[config.mk]
export PLATFORM = ihp-sg13g2
export DESIGN_NAME = iter_shift_unit
export DESIGN_NICKNAME = d
export VERILOG_FILES = /design/src/rtl/iter_shift_unit.sv
export SDC_FILE = /design/constraint.sdc
export NUM_CORES = 1
export LEC_CHECK = 0
export ABC_AREA = 1
export BUFFER_PORTS_ARGS = -buffer_cell sg13g2_buf_2
export CORE_AREA = 17 17 80 83
export CTS_CLUSTER_SIZE = 8
export DETAILED_ROUTE_END_ITERATION = 10
export DIE_AREA = 0 0 97 100
export PLACE_DENSITY = 0.72
export SYNTH_ARGS = -nofsm -noshare
export SYNTH_HDL_FRONTEND = slang
export SYNTH_SLANG_ARGS = --single-unit
export TNS_END_PERCENT = 20
[constraint.sdc]
create_clock -name clk_i -period 1.1 [get_ports clk_i]
set_clock_uncertainty 0.05 [all_clocks]
set_input_delay 0 -clock clk_i [delete_from_list [all_inputs] [get_ports clk_i]]
set_output_delay 0 -clock clk_i [all_outputs]
set_load 0.005 [all_outputs]
[src/rtl/iter_shift_unit.sv]
// Iterative shift unit: logical left/right, arithmetic right and rotate left,
// one bit position per clock, with a one-cycle done pulse on completion.
module iter_shift_unit #(
  parameter int unsigned WIDTH = 8
) (
  input  logic               clk_i,
  input  logic               rst_i,
  input  logic               start_i,
  input  logic [1:0]         op_i,
  input  logic [WIDTH-1:0]   a_i,
  input  logic [WIDTH-1:0]   b_i,
  output logic               busy_o,
  output logic               done_o,
  output logic [WIDTH-1:0]   result_o
);

  localparam int unsigned CW = $clog2(WIDTH + 1);
  localparam int unsigned LW = $clog2(WIDTH);

  localparam logic [1:0] OP_SLL = 2'b00;
  localparam logic [1:0] OP_SRL = 2'b01;
  localparam logic [1:0] OP_SRA = 2'b10;
  localparam logic [1:0] OP_ROL = 2'b11;

  typedef enum logic [1:0] {
    S_IDLE  = 2'b00,
    S_SHIFT = 2'b01,
    S_DONE  = 2'b10
  } state_t;

  state_t           state_q, state_d;
  logic [WIDTH-1:0] result_q, result_d;
  logic [1:0]       op_q, op_d;
  logic [CW-1:0]    cnt_q, cnt_d;
  logic             busy_q, busy_d;
  logic             done_q, done_d;

  logic [CW-1:0]    eff_cnt;
  logic [WIDTH-1:0] shifted;
  logic             accept;

  // Effective shift count: rotate wraps modulo WIDTH, the others saturate at WIDTH
  always_comb begin
    eff_cnt = '0;
    if (op_i == OP_ROL) begin
      eff_cnt = CW'(b_i[LW-1:0]);
    end else if (b_i >= WIDTH'(WIDTH)) begin
      eff_cnt = CW'(WIDTH);
    end else begin
      eff_cnt = CW'(b_i);
    end
  end

  // One-position shift of the working value in the captured direction
  always_comb begin
    shifted = result_q;
    case (op_q)
      OP_SLL:  shifted = {result_q[WIDTH-2:0], 1'b0};
      OP_SRL:  shifted = {1'b0, result_q[WIDTH-1:1]};
      OP_SRA:  shifted = {result_q[WIDTH-1], result_q[WIDTH-1:1]};
      OP_ROL:  shifted = {result_q[WIDTH-2:0], result_q[WIDTH-1]};
      default: shifted = result_q;
    endcase
  end

  // Next-state, datapath and output decode
  always_comb begin
    state_d  = state_q;
    result_d = result_q;
    op_d     = op_q;
    cnt_d    = cnt_q;
    accept   = 1'b0;

    case (state_q)
      S_IDLE: begin
        if (start_i) accept = 1'b1;
      end
      S_SHIFT: begin
        result_d = shifted;
        cnt_d    = cnt_q - CW'(1);
        if (cnt_q == CW'(1)) state_d = S_DONE;
      end
      S_DONE: begin
        if (start_i) accept = 1'b1;
        else         state_d = S_IDLE;
      end
      default: state_d = S_IDLE;
    endcase

    // A start in DONE is taken exactly like one in IDLE, giving back-to-back operation
    if (accept) begin
      result_d = a_i;
      op_d     = op_i;
      cnt_d    = eff_cnt;
      state_d  = (eff_cnt == '0) ? S_DONE : S_SHIFT;
    end

    busy_d = (state_d == S_SHIFT);
    done_d = (state_d == S_DONE);
  end

  // State and datapath registers with synchronous reset
  always_ff @(posedge clk_i) begin
    if (rst_i) begin
      state_q  <= S_IDLE;
      result_q <= '0;
      op_q     <= OP_SLL;
      cnt_q    <= '0;
      busy_q   <= 1'b0;
      done_q   <= 1'b0;
    end else begin
      state_q  <= state_d;
      result_q <= result_d;
      op_q     <= op_d;
      cnt_q    <= cnt_d;
      busy_q   <= busy_d;
      done_q   <= done_d;
    end
  end

  assign busy_o   = busy_q;
  assign done_o   = done_q;
  assign result_o = result_q;

endmodule
-- After elaboration in Yosys (flattened, before gate mapping)
Cells that the tools add are included.
- add/subtract/negate cells: 1
- $lt $le $gt $ge: 1
- eq/ne operators: 10
- mux-type cells: 14
- reductions and logical operators: 6
- operator list (operator ; number):
    $pmux W8 S4 ; 1
    $mux W4 ; 4
    $mux W8 ; 2
    $eq A2 B2 Y1 const B ; 5
    $ge A8 B4 Y1 const B ; 1
    $mux W2 ; 4
    $eq A2 B1 Y1 const B ; 3
    $pmux W2 S3 ; 1
    $eq A4 B1 Y1 const B ; 1
    $logic_not A2 Y1 ; 2
    $logic_not A4 Y1 ; 1
    $sub A4 B1 Y4 const B ; 1
    $mux W1 ; 2
    $ne A2 B2 Y1 const B ; 1
    $reduce_and A2 Y1 ; 1
    $reduce_bool A2 Y1 ; 1
    $reduce_or A2 Y1 ; 1
- flip-flop bits (word level): 18
- word-level logic and storage cells: 39

-- Depth between registers and ports, before layout
Gate-level depths: netlist of run 1.
- word-level depth: 7
- depth in mapped cells: 8
- mapped depth without buffers: 7

-- Least setup slack after synthesis of run 1
OpenSTA, ideal clock, no wires.
- path kind: register to register
- start: register state_q[0]
- end: register cnt_q[1]
- data arrival time: 0.690 ns
- setup slack: 0.236 ns
- stages on the path, launching flop included: 8
- clock period less this slack: 0.864 ns
- cell sequence: dfrbpq_1 -> inv_4 -> nor2_2 -> nor2_2 -> inv_4 -> buf_8 -> o21ai_1 -> a21oi_1
- cells in the longest elaborated chain, start to end: 4
- elaborated cells between the ends (all ways): 7
- those cells by class: 2 x eq/ne; 2 x mux; 3 x reduce/logical
- ends and longest elaborated chain (what ; RTL line ; RTL):
    start: declaration ; 31 ; state_t state_q, state_d;
    start signal: assignment ; 112 ; state_q <= state_d;
    $eq A2 B2 Y1 / $logic_not A2 Y1 (equally long branches) ; 74 ; case (state_q)
    $reduce_or A2 Y1 (no source line) ; - ;
    $mux W1 ; - ;
    $mux W4 / $reduce_bool A2 Y1 (equally long branches) ; - ;
    end signal: assignment ; 115 ; cnt_q <= cnt_d;
    end: declaration ; 34 ; logic [CW-1:0] cnt_q, cnt_d;
Parallel ways exist; a longest one is shown, timed or not.
A chain may end at the register's enable or synchronous reset.

-- Worst setup path in the final report of run 1
- start: input start_i
- end: register result_q[2] (netlist: result_o[2])
- cells in the longest elaborated chain, start to end: 3
- elaborated cells between the ends (all ways): 4
- those cells by class: 3 x mux; 1 x reduce/logical
- ends and longest elaborated chain (what ; RTL line ; RTL):
    start: declaration ; 8 ; input logic start_i,
    $mux W1 * ; 76, 84 ;
    $mux W1 * ; - ;
    $mux W8 / $reduce_bool A2 Y1 (equally long branches) ; - ;
    end signal: assignment ; 113 ; result_q <= result_d;
    end: declaration ; 32 ; logic [WIDTH-1:0] result_q, result_d;
Every way passes the cells marked *; elsewhere a longest branch is shown, timed or not.

==> flow_summary.toml, run 1 <==
[sta]
rsz0062_at_grt = "true"
finalSetupTns_ns = 0
finalHoldViolations = 0
final-setup-viol-count = 0
finalCriticalPeriod_ns = 1.02
worst_slew_pin_slew_ns = 0.189
timing.fmax_ghz = 0.984
max-slew-margin-rel = 0.925
fanout_violations = 0
timing.final.crit_share = 0.924
maxSlewViolCount = 0

[synth]
postSynthAreaPerCell_sq_um = 13.6
yosysMostFrequentCell = "sg13g2_nand2_1"
synthDominantAreaCellType = "sg13g2_dfrbpq_1"
dominant_combinational_cell_family_by_area_after_synthesis = "simple AND/OR/NAND/NOR gates"
post_synth_xor_area_fraction = 0
synth.top_cells.by_area = "sg13g2_dfrbpq_1 (43%), sg13g2_nand2_1 (11%), sg13g2_nand3_1 (9.0%)"
synthMuxAreaShare = 0
netlist_area_sq_mm = 0.00181
synth.distinct_cells = 22
netlist.area_leader.share = 0.434
synth_cells = 133
synth_compound_gate_area_share = 0.164
leading_cell_types_by_count_after_synthesis = "sg13g2_nand2_1 (27), sg13g2_nand3_1 (18), sg13g2_a21oi_1 (16), sg13g2_dfrbpq_1 (16), sg13g2_o21ai_1 (14)"
yosys.area_share.simple = 0.335
synth_sequential_area_ratio = 0.434
yosys_warnings = 1
synthFlopType = "sg13g2_dfrbpq_1"
synth.ff_latch_count = 16

[place]
portBuffers = 30
dp_hpwl_mm = 2.99
place.gp.congestion = 0.469

[power_and_ir_drop]
power.leakage_nw = 96.0
power.ir.vdd_worst_uv = 3640
internal-power_mw = 1.07
cellPowerDensity_mw_per_mm2 = 580
power_mw = 1.38
clkPwrFrac = 0.153
net-switching-power_mw = 0.303
swShare = 0.220
combPwrFrac = 0.197
p_seq_frac = 0.650

[setup_path]
worst_endpoint_data_arrival_time_ns = 1.03
required_time_at_the_worst_slack_endpoint_ns = 1.12
cp-endpoint = "result_o[2]"
timing.critical_path.cells = "dlygate4sd3_1 -> buf_2 -> nand2_2 -> inv_1 -> nor2_2 -> inv_4 -> buf_2 -> o21ai_1 -> a21oi_1"
cp-start-kind = "input port"
worst_r2r_path_depth = 8
worst_path_max_delay_cell = "sg13g2_dlygate4sd3_1"
r2r_end = "result_o[2]"
crit_top_cell = "sg13g2_buf_2"
first_element_of_the_critical_path = "start_i"
critPathMaxFanout = 8
kind_of_end_point_of_the_critical_path = "register"
r2r_setup_slack_ns = 0.09
timing.setup.critical_path_class = "input port to register"
worstReg2RegStart = "state_q[0]"
cp_slowest_stage_delay_ns = 0.36

[route]
num_vias = 1058
routed_wirelength_mm = 3.82
metal4WireLength_um = 126
detailroute.wirelength.metal3_mm = 1.55
drt_pass1_iterations = 4
post-route-drc-count = 0
drt-metal2-wl_mm = 2.14
vias_per_cell = 5.40
routed.top_layer = "Metal4"
final_antenna_net_count = 0
wl_per_cell_um = 19.5
drt_iter0_markers = 26

[floorplan]
io-pin-count = 31
die_h_um = 100
nWellTaps = 0
full_die_area_sq_mm = 0.00970
placeableCoreArea_sq_mm = 0.00377
floorplan.rows = 16
die_width_um = 97
initial_core_util = 0.478

[global_route]
grt_usage = 0.0603
grt_pass1_vias = 1095
number_of_antenna_violations_at_the_first_check_in_global_routing = 0
grt_start_max_net_pins = 9
grt_remaining_overflow = 0
grt_first_pass_wirelength_mm = 6.23

[clock_network]
tritoncts_num_sinks = 16
cts_root_buf = "sg13g2_buf_2"
tritoncts_buffers = 5
tritoncts = "built"
clk_path_buf_depth = 2
clkTransAtPathRegs_ns = 0.04
clock_tree.htree_level_count = 2
worstSkewPairLatency_ns = 0.19

[hold_path]
hp_class = "input port to register"

[finish]
ratio_of_cells_with_drive_above_1_in_the_final_layout = 0.235
fin_nets = 219
flow.area_growth_from_synthesis_pct = 31.7
antenna_cells_inserted = 0
post-route-util = 0.630
fill_cells = 228

[job]
maxCapViolCount = 0

[run_status]
status = "finished, final reports clean"
[sequential cells by signal, indices dropped and copies added, names as in the netlist]
register,cells
op_q,2
cnt_q,4
state_q,2
result_o,8
[how the worst min path moves through the flow]
| stage | cells past startpoint | end | start | slack [ns] |
|---|---|---|---|---|
| after floorplan | 1 | op_q[1] | rst_i | 0.003 |
| after global placement | 2 | state_q[1] | rst_i | 0.11 |
| after detailed placement | 2 | state_q[0] | rst_i | 0.12 |
| after CTS | 3 | result_o[0] | a_i[0] | 0.007 |
| after global routing | 4 | result_o[4] | a_i[4] | 0.002 |
| final | 3 | result_o[0] | a_i[0] | 0.02 |
[power groups by stage]
stage | Clock, mW | Sequential, mW | Combinational (mW)
floorplan | 0 | 0.898 | 0.163
global placement | 0 | 0.905 | 0.240
detailed placement | 0 | 0.905 | 0.245
CTS | 0.218 | 0.895 | 0.262
global route | 0.248 | 0.900 | 0.305
finish | 0.211 | 0.895 | 0.271
[logic make-up after synthesis]
family	count (synthesis)
AO/OA/AOI/OAI	32
buffers and inverters	13
flip-flops	16
other	1
AND/OR/NAND/NOR	71
[routing by layer]
layer   global-route usage  vias to the layer above
Metal1                   -                      574
Metal2               0.160                      456
Metal3              0.0912                       28
Metal4                   0                        0
Metal5                   0                        -
[stage by stage]
| step | std cells | setup WS, ns | cell area [sq um] | hold slack [ns] |
|---|---|---|---|---|
| after global routing | 196 | -0.0216 | 2380 | 0.00240 |
| after CTS | 193 | 0.0291 | 2340 | 0.00691 |
| final | 196 | 0.0837 | 2380 | 0.0156 |
| after global placement | 181 | 0.113 | 2180 | 0.109 |
| after detailed placement | 181 | 0.0563 | 2180 | 0.116 |
| after floorplan | 148 | 0.236 | 1910 | 0.00272 |
[cell usage in the layout (no fill, tap or decap), drive strengths merged]
cell,synthesis,final
nand3b,2,2
nand3,18,18
o21ai,14,14
and3,1,1
a22oi,1,1
a21oi,16,16
dlygate4sd3,0,7
a21o,1,1
nor2,9,9
dfrbpq,16,16
nand2b,7,7
buf,4,45
nor3,3,3
tiehi,1,16
nand2,30,30
nand4,1,1
inv,9,9
[worst max-delay path: cells and delay by family]
family,cells,cell delay (ns)
AO/OA/AOI/OAI,2,0.16
buffers and inverters,5,0.69
AND/OR/NAND/NOR,2,0.17
[cell type report]
class	instances	area, sq um	share of cell area
Tie cell	16	116	0.0489
Inverter	9	59.9	0.0252
Multi-Input combinational cell	103	900	0.379
Timing Repair Buffer	47	472	0.198
Sequential cell	16	784	0.330
Clock buffer	5	45.4	0.0191
[timing repair]
item | in CTS | in global routing
gates resized for setup | 0 | 3
setup endpoints to repair | 0 | 8
hold buffers | 7 | 0
hold endpoints to repair | 9 | 0
setup buffers | 0 | 3
Power figures use the tool's default switching activity.
==> run 2, diff against run 1 <==
Settings changed: CELL_PAD_IN_SITES_DETAIL_PLACEMENT set to 1, CELL_PAD_IN_SITES_GLOBAL_PLACEMENT set to 1, CORE_AREA 17 17 80 83 to unset, CORE_MARGIN set to 17, CORE_UTILIZATION set to 39, DIE_AREA 0 0 97 100 to unset, PLACE_DENSITY 0.72 to unset, PLACE_DENSITY_LB_ADDON set to 0.1.
==> run 2 against run 1 <==
Sequential share of layout area fell by 0.35 points; clock power rose by 4%; maximum frequency increased by 4.8%; non-clock buffer count rose by 1; setup slack improved by 0.046 ns; core utilization decreased by 7.7 points; final cell count rose by 0.51%; hold slack gained 0.0049 ns; clock-buffer cell count stayed put; global-route usage about the same; cell area rose by 1.1%; critical path type unchanged.
==> flow_summary.toml, run 2 (synthesis gave the netlist of run 1 again) <==
[floorplan]
io-pin-count = 31
initial_core_util = 0.415
nWellTaps = 0
placeableCoreArea_sq_mm = 0.00435
die_h_um = 102
die_width_um = 102
floorplan.rows = 17
full_die_area_sq_mm = 0.0104

[power_and_ir_drop]
power.leakage_nw = 109
combPwrFrac = 0.197
power.ir.vdd_worst_uv = 3550
swShare = 0.227
power_mw = 1.39
cellPowerDensity_mw_per_mm2 = 578
p_seq_frac = 0.645
net-switching-power_mw = 0.315
internal-power_mw = 1.07
clkPwrFrac = 0.158

[sta]
worst_slew_pin_slew_ns = 0.206
finalHoldViolations = 0
max-slew-margin-rel = 0.918
timing.final.crit_share = 0.882
maxSlewViolCount = 0
final-setup-viol-count = 0
timing.fmax_ghz = 1.03
fanout_violations = 0
finalSetupTns_ns = 0
finalCriticalPeriod_ns = 0.970
final.hold.worst_slack_ns = 0.0205
rsz0062_at_grt = "false"

[route]
post-route-drc-count = 0
routed_wirelength_mm = 4.23
vias_per_cell = 5.41
detailroute.wirelength.metal3_mm = 1.89
drt-metal2-wl_mm = 2.16
drt_iter0_markers = 49
drt_pass1_iterations = 4
num_vias = 1066
wl_per_cell_um = 21.5
metal4WireLength_um = 187
final_antenna_net_count = 0

[clock_network]
tritoncts_buffers = 5
tritoncts_num_sinks = 16
worstSkewPairLatency_ns = 0.19
cts_root_buf = "sg13g2_buf_2"
cts.repair_timing.setup_buffer_count = 0
clk_path_buf_depth = 2
clkTransAtPathRegs_ns = 0.05
tritoncts = "built"
clock_tree.htree_level_count = 2

[global_route]
grt_pass1_vias = 1116
grt_use_metal2 = 0.153
grt_usage = 0.0603
global_route.peak_usage_layer = "Metal2"
number_of_antenna_violations_at_the_first_check_in_global_routing = 0
globalRoutemetal4Util = 0
grt_remaining_overflow = 0
grt_start_max_net_pins = 9
grt_use_metal3 = 0.0956
grt_first_pass_wirelength_mm = 6.83

[place]
dp_hpwl_mm = 3.27
portBuffers = 30
place.gp.congestion = 0.506
dpl-instance-area_sq_mm = 0.00219

[setup_path]
cp_slowest_stage_delay_ns = 0.36
worst_path_max_delay_cell = "sg13g2_dlygate4sd3_1"
timing.critical_path.cells = "dlygate4sd3_1 -> buf_2 -> nand2_2 -> inv_2 -> nor2_2 -> inv_4 -> buf_1 -> o21ai_1 -> a21oi_1"
worst_endpoint_data_arrival_time_ns = 0.99
worstPathBufferInverterCount = 5
kind_of_end_point_of_the_critical_path = "register"
critPathMaxFanout = 6
required_time_at_the_worst_slack_endpoint_ns = 1.12
cp-start-kind = "input port"
crit_family = "buffers and inverters"
timing.setup.critical_path_class = "input port to register"

[finish]
multi_input_comb_area_sq_um = 900
leading_cell_type_in_the_layout_fill_and_taps_excluded = "sg13g2_buf_2"
ratio_of_cells_with_drive_above_1_in_the_final_layout = 0.223
post-route-cell-area_sq_mm = 0.00240
leading_cell_types_in_the_layout_fill_and_taps_excluded = "sg13g2_buf_2 (36), sg13g2_nand2_1 (27), sg13g2_nand3_1 (18)"
antenna_cells_inserted = 0
fill_cells = 342
largest_register_ffs = 8
flow.area_growth_from_synthesis_pct = 33.1
fin_nets = 220
register_area_sq_um = 784

[job]
maxCapViolCount = 0

[hold_path]
hp_class = "input port to register"

[run_status]
status = "finished, final reports clean"
-- run 2: area by class of cell --
class                           count  share of cell area
Sequential cell                    16               0.326
Multi-Input combinational cell    103               0.375
Tie cell                           16              0.0483
Clock buffer                        5              0.0189
Timing Repair Buffer               48               0.206
Inverter                            9              0.0257
-- run 2: per-layer routing --
layer,share of wire,up-vias
Metal3,0.45,30
Metal1,-,574
Metal5,0,-
Metal4,0.044,0
Metal2,0.51,462
-- run 2: through the flow --
step	utilization	cells	worst slack (ns)
CTS	0.548	196	0.0890
global route	0.552	197	0.0303
global placement	0.504	182	0.146
floorplan	-	148	0.236
finish	0.552	197	0.130
detailed placement	0.504	182	0.113
-- run 2: final timing paths --
check	cells after the start	slack, ns	end	from
max	9	0.13	result_o[4]	start_i
min	4	0.02	result_o[6]	a_i[6]
max reg2reg	7	0.13	cnt_q[3]	state_q[0]
min reg2reg	2	0.31	op_q[0]	op_q[0]
-- run 2: power by group through the flow --
stage	sequential (mW)	combinational (mW)	clock, mW
after floorplan	0.898	0.163	0
after global placement	0.905	0.243	0
after detailed placement	0.907	0.252	0
after CTS	0.896	0.273	0.230
after global routing	0.901	0.309	0.258
final	0.896	0.274	0.219
-- run 2: what timing repair did --
| action | 4_1_cts | 5_1_grt |
|---|---|---|
| endpoints found under the setup margin | 0 | 2 |
| endpoints found under the hold margin | 10 | 1 |
| gates resized for setup | 0 | 1 |
| hold buffers | 9 | 1 |
-- run 2: worst min-delay path, delay by kind of cell --
kind / cells / cell delay [ns]
AOI/OAI and AO/OA: 1 / 0.05
buffers and inverters: 1 / 0.06
and+or+nand+nor: 2 / 0.12
==> run 3, diff against run 2 <==
Settings changed: CORE_ASPECT_RATIO set to 0.75, CORE_UTILIZATION 39 to 35, PLACE_DENSITY set to 0.75, PLACE_DENSITY_LB_ADDON 0.1 to unset, REMOVE_ABC_BUFFERS set to 1.
Clock period 1.1 ns to 0.8 ns, I/O delays scaled along.
==> run 3 against run 2 <==
The flow now finishes with violations (setup timing); setup slack worse by 0.25 ns; combinational power up 87%; global-route usage up 0.051 points; sequential share of layout area down 3.5 points; core utilization up 2.6 points; hold slack worse by 0.0037 ns; non-clock buffer count up 21; clock power up 88%; critical path depth down 3; first-iteration DRC count down 27%; critical path type is now register to register; largest power group unchanged.
==> flow_summary.toml, run 3 (synthesis gave the netlist of run 1 again) <==
[finish]
post-route-util = 0.578
largest_register_ffs = 8
fill_cells = 353
fin_nets = 241
leading_cell_types_in_the_layout_fill_and_taps_excluded = "sg13g2_buf_2 (33), sg13g2_nand2_1 (26), sg13g2_buf_1 (22), sg13g2_nand3_1 (18), sg13g2_tiehi (16)"
ratio_of_cells_with_drive_above_1_in_the_final_layout = 0.284
leading_cell_type_in_the_layout_fill_and_taps_excluded = "sg13g2_buf_2"
antenna_cells_inserted = 0
flow.area_growth_from_synthesis_pct = 49.8
fin_cells = 218

[hold_path]
hold_path_end = "result_o[0]"
timing.hold.worst_path_depth = 3
hp_class = "input port to register"
launch_instance_of_the_worst_min_delay_path = "a_i[0]"

[sta]
timing.fmax_ghz = 1.09
rsz0062_at_grt = "true"
fanout_violations = 0
final-setup-viol-count = 13
final.hold.worst_slack_ns = 0.0167
finalCriticalPeriod_ns = 0.917
worst_slew_pin_slew_ns = 0.165
maxSlewViolCount = 0
finalWorstSetupSlack_ns = -0.117
max-slew-margin-rel = 0.934
timing.final.crit_share = 1.15
finalHoldViolations = 0

[power_and_ir_drop]
combPwrFrac = 0.237
power.leakage_nw = 115
clkPwrFrac = 0.191
p_seq_frac = 0.572
net-switching-power_mw = 0.482
cellPowerDensity_mw_per_mm2 = 798
internal-power_mw = 1.68
power_mw = 2.16
power.ir.vdd_worst_uv = 12300
swShare = 0.223

[setup_path]
required_time_at_the_worst_slack_endpoint_ns = 0.81
r2r_setup_slack_ns = -0.12
worst_endpoint_data_arrival_time_ns = 0.93
worst_r2r_path_depth = 6
kind_of_end_point_of_the_critical_path = "register"
critPathMaxFanout = 5
r2r_end = "cnt_q[2]"
cp-start-kind = "register"
timing.setup.critical_path_class = "register to register"
worstReg2RegStart = "state_q[0]"

[clock_network]
worstSkewPairLatency_ns = 0.18
tritoncts = "built"
clk_path_buf_depth = 2
tritoncts_buffers = 5
tritoncts_num_sinks = 16
clkTransAtPathRegs_ns = 0.04
cts_root_buf = "sg13g2_buf_4"
clock_tree.htree_level_count = 2

[floorplan]
die_h_um = 96.2
initial_core_util = 0.386
placeableCoreArea_sq_mm = 0.00468
floorplan.rows = 15
nWellTaps = 0
full_die_area_sq_mm = 0.0112
io-pin-count = 31
die_width_um = 117

[run_status]
violations = "setup timing"
status = "finished, violations left"

[place]
pre_cts_slack_ns = -0.124
place.gp.congestion = 0.474
dp_hpwl_mm = 3.82
portBuffers = 30
dpl.cell_count = 203

[route]
routed_wirelength_mm = 4.80
vias_per_cell = 5.10
detailroute.wirelength.metal3_mm = 1.99
drt-metal2-wl_mm = 2.75
drt_iter0_markers = 36
drt_pass1_iterations = 4
final_antenna_net_count = 0
metal4WireLength_um = 63
post-route-drc-count = 0
wl_per_cell_um = 22.0
num_vias = 1112

[global_route]
grt_start_max_net_pins = 9
grt_remaining_overflow = 0
grt_usage = 0.0608
grt_pass1_vias = 1217
grt_first_pass_wirelength_mm = 7.56
number_of_antenna_violations_at_the_first_check_in_global_routing = 0

[job]
maxCapViolCount = 0
==> run 3: power by group through the flow <==
| stage | clock network, mW | registers [mW] | logic [mW] |
|---|---|---|---|
| floorplan | 0 | 1.23 | 0.204 |
| global placement | 0 | 1.24 | 0.430 |
| detailed placement | 0 | 1.24 | 0.448 |
| CTS | 0.432 | 1.23 | 0.487 |
| global route | 0.470 | 1.24 | 0.565 |
| finish | 0.412 | 1.23 | 0.513 |
==> run 3: repair_timing <==
action | 4_1_cts | 5_1_grt
pin swaps | 1 | 5
setup endpoints to repair | 14 | 15
gates resized for setup | 7 | 9
gates cloned | 0 | 0
endpoints found under the hold margin | 8 | 0
setup buffers | 0 | 3
hold buffers | 7 | 0
==> run 3: critical path, cell delays in order (launching register included) <==
cell	delay (ns)
sg13g2_dfrbpq_2	0.20
sg13g2_inv_4	0.03
sg13g2_nor2_2	0.10
sg13g2_buf_2	0.13
sg13g2_o21ai_1	0.05
sg13g2_o21ai_1	0.14
sg13g2_a21oi_2	0.09
==> run 3: metal layers <==
metal | part of all wire | vias up | track usage
Metal1 | - | 616 | -
Metal2 | 0.57 | 484 | 0.159
Metal5 | 0 | - | 0
Metal3 | 0.41 | 12 | 0.0931
Metal4 | 0.013 | 0 | 0
==> run 3: through the flow <==
step                      TNS [ns]  cell area (sq um)
final                        -1.02               2710
after global routing         -1.88               2710
after CTS                    -1.05               2640
after detailed placement     -1.32               2430
after global placement      -0.747               2430
after floorplan              -2.26               1860
==> run 3: how the worst max path moves through the flow <==
stage	start	to	slack, ns	cells past startpoint
floorplan	state_q[0]	result_o[7]	-0.22	7
global placement	state_q[0]	cnt_q[0]	-0.08	7
detailed placement	op_q[0]	result_o[1]	-0.12	7
CTS	state_q[0]	result_o[1]	-0.10	8
global route	state_q[0]	cnt_q[2]	-0.16	6
finish	state_q[0]	cnt_q[2]	-0.12	6
==> run 3: cell type report <==
class / instances / area (sq um) / share of cell area
multi-input combinational: 103 / 925 / 0.342
inverter: 9 / 65.3 / 0.0241
sequential: 16 / 787 / 0.291
timing repair buffer: 69 / 738 / 0.273
tie: 16 / 116 / 0.0429
clock buffer: 5 / 72.6 / 0.0268
